**src/rtl/bram_line_unpacker_pkg.sv**
```systemverilog
// Shared constants, FSM state encoding and sizing helper for the BRAM line unpacker.
package bram_line_unpacker_pkg;

  localparam int unsigned DEF_BURST_LEN = 8;
  localparam int unsigned DEF_ADDR_W    = 10;
  localparam int unsigned DEF_LANE_W    = 16;
  localparam int unsigned DEF_OUT_W     = 32;

  typedef enum logic [2:0] {
    ST_IDLE = 3'd0,
    ST_ADDR = 3'd1,
    ST_WAIT = 3'd2,
    ST_EMIT = 3'd3,
    ST_FIN  = 3'd4
  } state_t;

  // Width of a lane index; never narrower than one bit.
  function automatic int unsigned lane_cnt_w(input int unsigned n);
    return (n > 1) ? $clog2(n) : 1;
  endfunction

endpackage

```
**src/rtl/bram_line_unpacker_shift_reg.sv**
```systemverilog
// Line-wide shift register: loads a whole BRAM line and shifts it right one lane at a time.
// Ports: clk, rst_n (async active-low), load (priority over shift), shift_en, d (line in), q (line out).
module bram_line_unpacker_shift_reg #(
  parameter int unsigned LANE_W    = 16,
  parameter int unsigned BURST_LEN = 8
) (
  input  logic                        clk,
  input  logic                        rst_n,
  input  logic                        load,
  input  logic                        shift_en,
  input  logic [LANE_W*BURST_LEN-1:0] d,
  output logic [LANE_W*BURST_LEN-1:0] q
);

  always_ff @(posedge clk or negedge rst_n) begin
    if (!rst_n) begin
      q <= '0;
    end else if (load) begin
      q <= d;
    end else if (shift_en) begin
      q <= q >> LANE_W;
    end
  end

endmodule

```
**src/rtl/bram_line_unpacker.sv**
```systemverilog
// Fetches a run of wide BRAM lines and serializes each line, lane 0 first, into FIFO words.
// Ports:
//   clk, rst_n                 engine clock, async active-low reset
//   start, base_addr, line_count  launch request (sampled only in IDLE)
//   ram_rd_addr, ram_rd_data   BRAM port B (1-cycle read latency)
//   fifo_full, fifo_wr_en, fifo_wr_data  FIFO write side with backpressure
//   busy, done, words_sent     host status
module bram_line_unpacker
  import bram_line_unpacker_pkg::*;
#(
  parameter int unsigned BURST_LEN = DEF_BURST_LEN,
  parameter int unsigned ADDR_W    = DEF_ADDR_W,
  parameter int unsigned LANE_W    = DEF_LANE_W,
  parameter int unsigned OUT_W     = DEF_OUT_W
) (
  input  logic                        clk,
  input  logic                        rst_n,
  input  logic                        start,
  input  logic [ADDR_W-1:0]           base_addr,
  input  logic [ADDR_W:0]             line_count,
  output logic [ADDR_W-1:0]           ram_rd_addr,
  input  logic [LANE_W*BURST_LEN-1:0] ram_rd_data,
  input  logic                        fifo_full,
  output logic                        fifo_wr_en,
  output logic [OUT_W-1:0]            fifo_wr_data,
  output logic                        busy,
  output logic                        done,
  output logic [ADDR_W+3:0]           words_sent
);

  localparam int unsigned LINE_W     = LANE_W * BURST_LEN;
  localparam int unsigned CNT_W      = ADDR_W + 1;
  localparam int unsigned WS_W       = ADDR_W + 4;
  localparam int unsigned LANE_CNT_W = lane_cnt_w(BURST_LEN);
  localparam logic [LANE_CNT_W-1:0] LAST_LANE = LANE_CNT_W'(BURST_LEN - 1);

  state_t                state_q, state_d;
  logic [LANE_CNT_W-1:0] lane_q;
  logic [CNT_W-1:0]      lines_left_q;
  logic [LINE_W-1:0]     shift_q;
  logic                  accept_c;
  logic                  wr_c;
  logic                  last_lane_c;

  assign accept_c    = (state_q == ST_IDLE) && start;
  assign wr_c        = (state_q == ST_EMIT) && !fifo_full;
  assign last_lane_c = (lane_q == LAST_LANE);

  // Lane 0 always sits in the low bits of the shift register.
  assign fifo_wr_data = OUT_W'(shift_q[LANE_W-1:0]);

  // State register.
  always_ff @(posedge clk or negedge rst_n) begin
    if (!rst_n) begin
      state_q <= ST_IDLE;
    end else begin
      state_q <= state_d;
    end
  end

  // Next-state and write strobe.
  always_comb begin
    state_d    = state_q;
    fifo_wr_en = 1'b0;
    case (state_q)
      ST_IDLE: begin
        if (start) begin
          state_d = (line_count == '0) ? ST_FIN : ST_ADDR;
        end
      end
      ST_ADDR: state_d = ST_WAIT;
      ST_WAIT: state_d = ST_EMIT;
      ST_EMIT: begin
        fifo_wr_en = !fifo_full;
        if (!fifo_full && last_lane_c) begin
          state_d = (lines_left_q == CNT_W'(1)) ? ST_FIN : ST_ADDR;
        end
      end
      ST_FIN:  state_d = ST_IDLE;
      default: state_d = ST_IDLE;
    endcase
  end

  // Address, line/lane counters and host status.
  always_ff @(posedge clk or negedge rst_n) begin
    if (!rst_n) begin
      ram_rd_addr  <= '0;
      lines_left_q <= '0;
      lane_q       <= '0;
      words_sent   <= '0;
      busy         <= 1'b0;
      done         <= 1'b0;
    end else begin
      // done is high for exactly the FIN cycle.
      done <= (state_d == ST_FIN);

      if (accept_c) begin
        ram_rd_addr  <= base_addr;
        lines_left_q <= line_count;
        words_sent   <= '0;
        busy         <= 1'b1;
      end

      if (state_q == ST_WAIT) begin
        lane_q <= '0;
      end

      if (wr_c) begin
        words_sent <= words_sent + WS_W'(1);
        if (last_lane_c) begin
          // Address wraps naturally modulo 2^ADDR_W.
          lane_q       <= '0;
          lines_left_q <= lines_left_q - CNT_W'(1);
          ram_rd_addr  <= ram_rd_addr + ADDR_W'(1);
        end else begin
          lane_q <= lane_q + LANE_CNT_W'(1);
        end
      end

      if (state_q == ST_FIN) begin
        busy <= 1'b0;
      end
    end
  end

  bram_line_unpacker_shift_reg #(
    .LANE_W    (LANE_W),
    .BURST_LEN (BURST_LEN)
  ) u_shift (
    .clk      (clk),
    .rst_n    (rst_n),
    .load     (state_q == ST_WAIT),
    .shift_en (wr_c),
    .d        (ram_rd_data),
    .q        (shift_q)
  );

endmodule

```
**config.mk**
```make
export PLATFORM = ihp-sg13g2
export DESIGN_NAME = bram_line_unpacker
export DESIGN_NICKNAME = d
export VERILOG_FILES = /design/src/rtl/bram_line_unpacker_pkg.sv /design/src/rtl/bram_line_unpacker_shift_reg.sv /design/src/rtl/bram_line_unpacker.sv
export SDC_FILE = /design/constraint.sdc
export NUM_CORES = 1
export LEC_CHECK = 0
export ABC_CLOCK_PERIOD_IN_PS = 3370
export BUFFER_PORTS_ARGS = -buffer_cell sg13g2_buf_2
export CORE_MARGIN = 20
export CORE_UTILIZATION = 30
export DETAILED_ROUTE_END_ITERATION = 16
export GPL_ROUTABILITY_DRIVEN = 0
export PLACE_DENSITY_LB_ADDON = 0.05
export SLEW_MARGIN = 20
export SYNTH_ARGS = -nofsm -noshare
export SYNTH_HDL_FRONTEND = slang
export SYNTH_HIERARCHICAL = 1
export SYNTH_SLANG_ARGS = --single-unit
```
**constraint.sdc**
```tcl
create_clock -name clk -period 3.37 [get_ports clk]
set_input_delay 1.011 -clock clk [delete_from_list [all_inputs] [get_ports clk]]
set_output_delay 1.011 -clock clk [all_outputs]
set_load 0.1 [all_outputs]
```
Word-level counts from Yosys, hierarchy flattened
Index checks and enable logic that the tools add are counted.
Cells by class
  add/subtract/negate cells: 4
  equality and inequality tests: 7
  multiplexer cells: 21
  reduce and logical (&&, ||, !) cells: 9
Operator list (count)
  2-to-1 mux 128 bit: 2
  2-to-1 mux 11 bit: 3
  2-to-1 mux 10 bit: 3
  2-to-1 mux 14 bit: 2
  2-to-1 mux 3 bit: 7
  adder 14 x 1 -> 14 bit, second input constant: 1
  one-hot mux 3 bit (4 select lines): 1
  equality test 11 x 1 -> 1 bit, second input constant: 1
  zero test 11 bit: 1
  subtractor 11 x 1 -> 11 bit, second input constant: 1
  adder 10 x 1 -> 10 bit, second input constant: 1
  equality test 3 bit, second input constant: 3
  equality test 3 x 2 -> 1 bit, second input constant: 2
  nonzero test 2 bit: 3
  adder 3 x 1 -> 3 bit, second input constant: 1
  equality test 3 x 1 -> 1 bit, second input constant: 1
  logical AND 1 bit: 3
  zero test 3 bit: 1
  2-to-1 mux 1 bit: 3
  zero test 1 bit: 1
Storage, ports and cells
  bits in registers: 171
  input bits: 153
  output and inout bits: 59
  word-level logic and storage cells: 49

Longest topological paths before layout
Gate-level depths: netlist of run 1.
  depth in word-level cells: 5
  mapped depth: 9
  depth with buffers taken out: 6

Hierarchy
The synthesis of run 1 kept the hierarchy.
By module, submodules not included
  bram_line_unpacker_shift_reg: times used 1, cells each 430, area an instance 11555.9 um2, sequential area each 6270.6 um2
  bram_line_unpacker: times used 1, cells each 275, area an instance 4207.3 um2, sequential area each 2057.5 um2

Worst setup path after synthesis of run 1
No wires, ideal clock.
  path type: input -> output
  start: input fifo_full
  end: output fifo_wr_en
  arrival time: 1697 ps
  required time: 2359 ps
  setup slack: 662 ps
  stages: 5
  buffers on the path: 2
  path through: nand2b_1 > or2_1 > buf_2 > inv_4 > buf_2
On the way
  longest elaborated chain between the ends: 2
Ends and longest elaborated chain
  start: declaration: line bram_line_unpacker.sv:23  | input logic fifo_full,
  zero test 1 bit: line bram_line_unpacker.sv:74  | fifo_wr_en = !fifo_full;
  2-to-1 mux 1 bit: line bram_line_unpacker.sv:65  | case (state_q)
  end: declaration: line bram_line_unpacker.sv:24  | output logic fifo_wr_en,
No other way between the ends.

Worst setup path after layout of run 1
Same ends and word-level chain as after synthesis.

==> run_results.csv, run 1 <==
group,metric,value,unit
sta,tightest_slew,0.4454,ns
setup_path,worst-path-max-fanout,6,
synth,ys.flop_type,"dfrbpq_1",
synth,syn_area,15760,µm²
detailed_routing,drt_iter0_drc,186,
sta,min_period,2.656,ns
sta,drv_fanout,1,
clock_network,post_cts_resize_count,0,
clock_network,cts-buffers-inserted,49,
synth,netlist_top_cells_count,"mux2_1 (228), dfrbpq_1 (170), o21ai_1 (44)",
sta,fin_setup_tns,0,ns
synth,ys_warn_count,4,
grt,track_usage,6.203,%
setup_path,required,2.36,ns
sta,hold_viol,0,
sta,rsz0062_at_grt,"false",
grt,overflow,0,
die,chipWidth,269.2,µm
clock_network,post-cts-setup-buffer-count,0,
die,core,51060,µm²
die,n_tap_cell,0,
sta,maxSlewViolCount,0,
detailed_routing,viasPerCell,5.884,
detailed_routing,drc,0,
clock_network,clk_pin_slew,0.03,ns
pwr,irDropWorstVdd,4407,µV
run_status,outcome,"complete, but fails checks",
synth,ys_seq_area_share,52.83,%
synth,yosysMostFrequentCell,"mux2_1",
finish,diodes,0,
synth,netlist.area_leader.share,52.83,%
synth,synth_seq_cells,170,
synth,ys_types,36,
synth,synthCells,705,
clock_network,htreeDepth,5,
grt,grt_pass1_wl,50.77,mm
clock_network,cts-hold-fix-buffers,0,
sta,finClkSkew,0.005244,ns
die,std_cell_rows,59,
pwr,power_density,418.6,nW/µm²
sta,slew_headroom,82.24,%
die,initial_core_util,30.87,%
synth,synth.area.top_cells,"dfrbpq_1 (53%), mux2_1 (26%), buf_16 (3.5%)",
pwr,power.total,7.879,mW
sta,final.period_utilization,78.80,%
run_status,violations,"max-fanout violations",
grt,grt_max_degree,17,
clock_network,clkLatencyLatePin,0.37,ns
clock_network,cts-root-buf,"buf_8",
detailed_routing,vias,5890,
placed_design,hpwl,27.12,mm
clock_network,cts_tree,"built",
setup_path,crit_arrival,1.64,ns
synth,synth.largest_area_cell,"dfrbpq_1",
finish,final_net_count,1146,
hold_path,hp-class,"reg2reg",
pwr,leakagePower,2134,nW
grt,grt_pass1_vias,6649,
finish,drive_above_1_share,25.37,%
grt,antenna_found_initial,0,
detailed_routing,ant_nets,0,
detailed_routing,wire_per_inst,34.08,µm
finish,utilization,36.86,%
die,fp.dieH,269.2,µm
setup_path,path_class,"in2out",
sta,setup_violations,0,
setup_path,critPathLaunchType,"input port",
synth,avgSynthCellArea,22.36,µm²
flow_run,maxCapViolCount,0,
placed_design,portBuffers,195,
clock_network,cts_buffer_depth,3,
die,ios,212,
detailed_routing,drt_pass1_iterations,4,
sta,fmax,376.5,MHz
die,die_area,72480,µm²
detailed_routing,wirelength,34.12,mm
setup_path,critPathCaptureType,"output pin",
clock_network,clock-sinks,170,
sta,hold_ws,0.2979,ns
finish,area.growth.synth_to_final,19.41,%
-- critical path: stages --
cell and delay [ns]:
buf_2 0.05, nand2b_1 0.16, or2_1 0.22, inv_4 0.09, buf_16 0.10
-- path summary, 6_finish.rpt --
check                                                   to            startpoint  depth (start not counted)  slack, ns
worst min-delay path                      busy$_DFFE_PN0P_      busy$_DFFE_PN0P_                          2       0.30
worst max-delay path                            fifo_wr_en             fifo_full                          5       0.71
max in group asynchronous        words_sent[1]$_DFFE_PN0P_                 rst_n                          4       1.63
min in group asynchronous        u_shift/q[98]$_DFFE_PN0P_                 rst_n                          1       0.91
worst min register to register            busy$_DFFE_PN0P_      busy$_DFFE_PN0P_                          2       0.30
worst max register to register  u_shift/q[106]$_DFFE_PN0P_  state_q[0]$_DFF_PN0_                          9       1.41
-- per-layer routing --
layer	up-vias	track usage, %	routed length [µm]
Metal1	3187	-	-
Metal2	2683	13.88	16990
Metal5	-	0	0
Metal3	20	11.17	17050
Metal4	0	0	79
-- final cells by class --
class | count | area (µm²)
Fill cell | 3201 | 32240
Sequential cell | 170 | 8328
Multi-Input combinational cell | 459 | 6300
Timing Repair Buffer | 278 | 2411
Clock buffer | 49 | 1504
Tie cell | 16 | 116.1
Inverter | 19 | 108.9
Clock inverter | 10 | 54.43
-- where the power goes --
| part | internal [mW] | switching [mW] |
|---|---|---|
| registers | 3.69 | 0.286 |
| clock network | 1.42 | 0.679 |
| logic | 0.890 | 0.910 |
| total | 6.00 | 1.88 |
-- placed cells by master, fill, tap and decap left out, types with 5 or more instances in the layout --
cell type  count
buf_8         33
nor2_1        20
buf_16        17
buf_1         81
nand4_1        5
mux2_1       228
o21ai_1       44
dfrbpq_1     170
a22oi_1        8
buf_2        196
nor3_1         7
nand3_1       18
nand2b_1      24
nand2_1       42
a21oi_1       22
tielo         16
inv_1         28
-- kinds of logic (layout without fill, tap and decap cells) --
group / count (synthesis) / count (layout) / synth area share (%)
AND/OR/NAND/NOR: 147 / 147 / 8.483
flip-flops: 170 / 170 / 52.83
other: 1 / 16 / 0.04604
AO/OA/AOI/OAI: 80 / 80 / 4.867
multiplexers: 228 / 228 / 26.24
buffers and inverters: 75 / 356 / 7.159
XOR/XNOR: 4 / 4 / 0.3683
-- sequential cells by signal (all words and copies together) (netlist names) --
register,cells
u_shift/q,128
lane_q,3
state_q,2
done,1
words_sent,14
busy,1
ram_rd_addr,10
lines_left_q,11
-- per-stage QoR --
stage                     instance area, µm²  setup slack (ns)  cells
after floorplan                        15870            0.6615    720
after CTS                              18820            0.6933   1001
final                                  18820            0.7143   1001
after global placement                 17260            0.6141    942
after global routing                   18820            0.6677   1001
after detailed placement               17260            0.5699    942
No activity file was read; power rests on OpenSTA's default activity.
==> inputs of run 2 (changes only) <==
--- a/config.mk
+++ b/config.mk
@@ -5,7 +5,7 @@
 export SDC_FILE = /design/constraint.sdc
 export NUM_CORES = 1
 export LEC_CHECK = 0
-export ABC_CLOCK_PERIOD_IN_PS = 3370
+export ABC_CLOCK_PERIOD_IN_PS = 2600
 export BUFFER_PORTS_ARGS = -buffer_cell sg13g2_buf_2
 export CORE_MARGIN = 20
 export CORE_UTILIZATION = 30
==> constraint.sdc (replaced) <==
create_clock -name clk -period 2.6 [get_ports clk]
set_input_delay 0.78 -clock clk [delete_from_list [all_inputs] [get_ports clk]]
set_output_delay 0.78 -clock clk [all_outputs]
set_load 0.1 [all_outputs]
==> run 2 against run 1 <==
  * The flow still finishes with violations (max-fanout violations)
  * Die area did not move
  * Via count rose by 1.3%
  * Critical path type unchanged
  * Critical path depth did not move
  * Setup slack got worse by 0.33 ns
  * Design area rose by 0.61%
  * Wire length fell by 0.67%
  * Sequential cell count did not move
  * Total power rose by 29%
  * Non-clock buffer count rose by 11
==> run_results.csv, run 2 (synthesized netlist as in run 1, its figures left out) <==
group,metric,value,unit
sta,rsz0062_at_grt,"false",
finish,reg.largest.list,"u_shift/q: 128 flops, words_sent: 14 flops, lines_left_q: 11 flops",
placed_design,dp.cells,953,
clock_network,cts-hold-fix-buffers,0,
hold_path,holdPathEnd,"busy$_DFFE_PN0P_",
detailed_routing,drt_iter0_drc,160,
clock_network,cts_buffer_depth,3,
setup_path,worst-path-max-fanout,7,
sta,slew_headroom,82.82,%
sta,drv_fanout,1,
detailed_routing,drt_pass1_iterations,5,
die,n_tap_cell,0,
die,fp.dieH,269.2,µm
die,core,51060,µm²
clock_network,cts-buffers-inserted,49,
sta,fmax,451.7,MHz
clock_network,cts-root-buf,"buf_8",
setup_path,r2r_cells,8,
setup_path,timing.rr.end,"u_shift/q[94]$_DFFE_PN0P_",
setup_path,critPathLaunchType,"input port",
setup_path,r2r_start,"done$_DFF_PN0_",
clock_network,post-cts-setup-buffer-count,0,
setup_path,crit_arrival,1.43,ns
detailed_routing,wl_metal3,16.85,mm
detailed_routing,drc,0,
setup_path,path_class,"in2out",
die,ios,212,
grt,antenna_found_initial,0,
detailed_routing,ant_nets,0,
pwr,power_density,538.7,nW/µm²
detailed_routing,wire_per_inst,33.49,µm
sta,setup_slack,0.3862,ns
finish,area.growth.synth_to_final,20.13,%
grt,grt_pass1_wl,50.26,mm
finish,largest_reg_flops,128,
finish,final_cell_mix,"mux2_1 (228), buf_2 (202), dfrbpq_1 (170)",
detailed_routing,viasPerCell,5.897,
setup_path,required,1.82,ns
hold_path,min_delay_path_depth,2,
die,initial_core_util,30.87,%
hold_path,min_from,"busy$_DFFE_PN0P_",
sta,setup_violations,0,
flow_run,maxCapViolCount,0,
sta,final.period_utilization,85.15,%
placed_design,post-place-ws,0.2337,ns
setup_path,rrSetupSlack,0.87,ns
clock_network,cts_tree,"built",
hold_path,hp-class,"reg2reg",
grt,track_usage,6.132,%
finish,diodes,0,
placed_design,portBuffers,195,
clock_network,post_cts_resize_count,0,
pwr,leakagePower,2120,nW
sta,maxSlewViolCount,0,
detailed_routing,wl_metal2,16.89,mm
finish,layout_commonest_cell,"mux2_1",
detailed_routing,vias,5968,
run_status,violations,"max-fanout violations",
sta,hold_viol,0,
grt,grt_max_degree,17,
clock_network,clkLatencyLatePin,0.37,ns
run_status,outcome,"complete, but fails checks",
clock_network,clock-sinks,170,
die,std_cell_rows,59,
clock_network,htreeDepth,5,
pwr,irDropWorstVdd,6631,µV
detailed_routing,wl_metal4,144,µm
sta,min_period,2.214,ns
finish,top_register,"u_shift/q",
die,chipWidth,269.2,µm
finish,drive_above_1_share,25.89,%
sta,fin_setup_tns,0,ns
clock_network,clk_pin_slew,0.03,ns
sta,hold_ws,0.2855,ns
placed_design,hpwl,27.16,mm
setup_path,critPathCaptureType,"output pin",
grt,grt_pass1_vias,6632,
detailed_routing,wirelength,33.89,mm
grt,overflow,0,
finish,final_cells,1012,
die,die_area,72480,µm²
finish,final_net_count,1157,
sta,finClkSkew,0.005940,ns
sta,tightest_slew,0.4308,ns
==> run 2: final cells by class <==
cell class	instances	area [µm²]
fill	3236	32130
clock inverter	10	54.43
multi-input combinational	459	6300
inverter	19	108.9
timing repair buffer	289	2526
sequential	170	8328
tie	16	116.1
clock buffer	49	1504
==> run 2: how the worst max path moves through the flow <==
stage | from | to | cells after the start
3_3_place_gp | fifo_full | u_shift/q[110]$_DFFE_PN0P_ | 9
5_1_grt | fifo_full | fifo_wr_en | 5
6_report | fifo_full | fifo_wr_en | 5
3_5_place_dp | fifo_full | u_shift/q[109]$_DFFE_PN0P_ | 9
4_1_cts | fifo_full | fifo_wr_en | 5
2_1_floorplan | fifo_full | fifo_wr_en | 5
==> run 2: power by group <==
group / internal (mW) / switching, mW
logic: 1.16 / 1.17
clock network: 1.84 / 0.874
registers: 4.79 / 0.367
total: 7.79 / 2.41
==> run 2: critical path, stage by stage <==
cell and delay (ns):
buf_2 0.06, nand2b_1 0.15, or2_1 0.23, inv_4 0.10
buf_16 0.11
==> run 2: per-stage QoR <==
step | utilization, % | area (µm²) | power, mW
floorplan | - | 15870 | 7.113
global placement | 34.03 | 17380 | 7.518
detailed placement | 34.03 | 17380 | 7.555
CTS | 37.09 | 18940 | 10.30
global route | 37.09 | 18940 | 10.64
finish | 37.09 | 18940 | 10.20
==> run 2: metal layers <==
| metal | track usage (%) | vias up | part of all wire (%) |
|---|---|---|---|
| Metal5 | 0 | - | 0.024 |
| Metal4 | 0 | 4 | 0.42 |
| Metal3 | 11.05 | 30 | 50 |
| Metal2 | 13.70 | 2717 | 50 |
| Metal1 | - | 3217 | - |
==> inputs of run 3 (changes only) <==
--- a/config.mk
+++ b/config.mk
@@ -5,6 +5,7 @@
 export SDC_FILE = /design/constraint.sdc
 export NUM_CORES = 1
 export LEC_CHECK = 0
+export ABC_AREA = 1
 export ABC_CLOCK_PERIOD_IN_PS = 2600
 export BUFFER_PORTS_ARGS = -buffer_cell sg13g2_buf_2
 export CORE_MARGIN = 20
==> run 3 against run 2 <==
  * The run still ends with max-fanout violations unresolved
  * Clock-buffer cell count unchanged
  * Final cell count up 31%
  * Global-route usage up 0.97 points
  * Via count up 24%
  * Synthesized area down 1.7%
  * Register-to-register slack better by 0.09 ns
  * Combinational power up 36%
  * Core utilization up 0.22 points
  * Critical path type unchanged
  * Wire length up 13%
==> run_results.csv, run 3 <==
group,metric,value,unit
synth,ys.flop_type,"dfrbpq_1",
detailed_routing,vias,7382,
finish,final_cell_mix,"nand2_1 (335), nand3_1 (213), buf_2 (198)",
synth,avgSynthCellArea,15.37,µm²
finish,reg.largest.list,"u_shift/q: 128 flops, words_sent: 14 flops, lines_left_q: 11 flops",
setup_path,critPathCaptureType,"output pin",
die,std_cell_rows,59,
pwr,netSwitchingFraction,31.14,%
sta,rsz0062_at_grt,"false",
setup_path,slowest_delay,0.20,ns
detailed_routing,drt_iter0_drc,251,
hold_path,min_from,"u_shift/q[127]$_DFFE_PN0P_",
grt,grt_pass1_wl,58.20,mm
die,core,50630,µm²
synth,ys_types,27,
setup_path,rrSetupSlack,0.96,ns
synth,yosysMostFrequentCell,"nand2_1",
finish,final_area,18890,µm²
clock_network,cts-root-buf,"buf_8",
flow_run,maxCapViolCount,0,
sta,finClkSkew,0.005272,ns
clock_network,cts-buffers-inserted,49,
placed_design,postPlaceCellArea,17330,µm²
detailed_routing,drt_pass1_iterations,5,
synth,synthCells,1008,
run_status,outcome,"complete, but fails checks",
die,fp.dieH,267.3,µm
clock_network,post_cts_resize_count,0,
setup_path,worstPathCellList,"buf_2, inv_1, nand2_2, inv_1, buf_16",
sta,setup_violations,0,
pwr,power_frac_comb,27.8,%
placed_design,dp.cells,1264,
clock_network,cts_buffer_depth,3,
pwr,power_switching,3.562,mW
sta,fin_setup_tns,0,ns
clock_network,clkLatencyLatePin,0.37,ns
detailed_routing,wire_per_inst,29.05,µm
placed_design,portBuffers,195,
finish,final_cells,1323,
detailed_routing,ant_nets,0,
die,ios,212,
grt,overflow,0,
synth,ys_warn_count,4,
setup_path,worst-path-max-fanout,6,
hold_path,holdPathEnd,"u_shift/q[127]$_DFFE_PN0P_",
grt,grt_pass1_vias,8446,
clock_network,cts_tree,"built",
detailed_routing,drc,0,
detailed_routing,wl_metal4,215,µm
die,initial_core_util,30.60,%
hold_path,hp-class,"reg2reg",
synth,synth_seq_cells,170,
clock_network,clk_pin_slew,0.03,ns
placed_design,hpwl,30.99,mm
sta,fmax,472.5,MHz
run_status,violations,"max-fanout violations",
setup_path,slowest_stage,"inv_1",
sta,hold_viol,0,
synth,ys_seq_area_share,53.75,%
sta,maxSlewViolCount,0,
synth,synth.largest_area_cell,"dfrbpq_1",
finish,final_net_count,1468,
detailed_routing,viasPerCell,5.580,
finish,drive_above_1_share,20.48,%
sta,slew_headroom,86.90,%
setup_path,path_common_cell,"inv_1",
setup_path,crit_arrival,1.34,ns
sta,tightest_slew,0.3286,ns
synth,syn_area,15490,µm²
grt,grt_max_degree,17,
finish,diodes,0,
detailed_routing,wl_metal3,18.16,mm
synth,netlist.area_leader.share,53.75,%
setup_path,required,1.82,ns
clock_network,cts-hold-fix-buffers,0,
finish,layout_commonest_cell,"nand2_1",
synth,synth.area.top_cells,"dfrbpq_1 (54%), nand2_1 (16%), nand3_1 (12%)",
hold_path,min_delay_path_depth,2,
pwr,internal_power,7.872,mW
sta,min_period,2.116,ns
clock_network,post-cts-setup-buffer-count,0,
die,n_tap_cell,0,
synth,netlist_top_cells_count,"nand2_1 (335), nand3_1 (213), dfrbpq_1 (170)",
finish,num-fill-cells,3350,
grt,antenna_found_initial,0,
finish,largest_reg_flops,128,
pwr,leakagePower,2068,nW
setup_path,timing.rr.end,"u_shift/q[51]$_DFFE_PN0P_",
pwr,clkPwrFrac,23.8,%
detailed_routing,wl_metal2,20.06,mm
finish,top_register,"u_shift/q",
die,chipWidth,267.3,µm
pwr,seqPwrFrac,48.4,%
pwr,power_density,605.3,nW/µm²
clock_network,htreeDepth,5,
finish,multi_input_area,5830,µm²
pwr,irDropWorstVdd,8070,µV
finish,area.growth.synth_to_final,21.92,%
detailed_routing,wirelength,38.44,mm
setup_path,path_class,"in2out",
die,die_area,71430,µm²
setup_path,critPathLaunchType,"input port",
sta,drv_fanout,1,
clock_network,clock-sinks,170,
sta,final.period_utilization,81.40,%
finish,regArea,8328,µm²
grt,track_usage,7.105,%
setup_path,r2r_start,"done$_DFF_PN0_",
setup_path,r2r_cells,7,
-- run 3: cell types whose count changed after synthesis, moves of 8 or more --
cell / previous run / this run
nand2_1: 42 / 335
buf_8: 7 / 20
a21oi_1: 22 / 11
buf_16: 12 / 0
nand3_1: 18 / 213
buf_4: 2 / 10
buf_2: 15 / 23
mux2_1: 228 / 0
inv_1: 18 / 58
-- run 3: stage by stage --
step | total power, mW | worst slack [ns] | utilization, % | hold WS (ns)
after global routing | 12.08 | 0.3988 | 37.31 | 0.3067
after CTS | 11.57 | 0.4380 | 37.31 | 0.2899
after detailed placement | 8.815 | 0.4371 | 34.23 | 0.2820
final | 11.44 | 0.4836 | 37.31 | 0.2870
after floorplan | 8.064 | 0.3426 | - | 0.2665
after global placement | 8.815 | 0.4733 | 34.23 | 0.2813
-- run 3: layer usage --
metal | vias to the layer above | track usage, % | share of wire (%)
Metal1 | 4030 | - | -
Metal3 | 32 | 12.24 | 47
Metal2 | 3320 | 16.58 | 52
Metal4 | 0 | 0 | 0.56
Metal5 | - | 0 | 0
-- run 3: worst max-delay path: cells and delay by family --
family        cells  cell delay [ns]
buf+inv           4             0.46
simple gates      1             0.09
-- run 3: power groups by stage --
| stage | registers (mW) | clock network, mW | logic [mW] |
|---|---|---|---|
| finish | 5.53 | 2.72 | 3.18 |
| global route | 5.63 | 2.90 | 3.54 |
| floorplan | 6.32 | 0 | 1.75 |
| global placement | 5.59 | 0 | 3.23 |
| detailed placement | 5.58 | 0 | 3.24 |
| CTS | 5.55 | 2.78 | 3.24 |
-- run 3: cell type report --
class                      count  area share (%)
sequential                   170           44.08
clock buffer                  49           7.962
multi-input combinational    700           30.86
timing repair buffer         317           14.41
inverter                      61           1.786
clock inverter                10          0.2881
tie                           16          0.6147
-- run 3: kinds of logic (layout without fill, tap and decap cells) --
group	after synthesis	after routing	share of synthesized area (%)
AO/OA/AOI/OAI	66	66	4.074
buffers and inverters	137	437	8.583
flip-flops	170	170	53.75
other	1	16	0.04684
AND/OR/NAND/NOR	634	634	33.55
-- run 3: worst max path at each step --
stage | startpoint | endpoint | cells past startpoint
floorplan | fifo_full | fifo_wr_en | 4
global placement | fifo_full | fifo_wr_en | 5
detailed placement | fifo_full | u_shift/q[30]$_DFFE_PN0P_ | 11
CTS | fifo_full | fifo_wr_en | 5
global route | fifo_full | fifo_wr_en | 5
finish | fifo_full | fifo_wr_en | 5
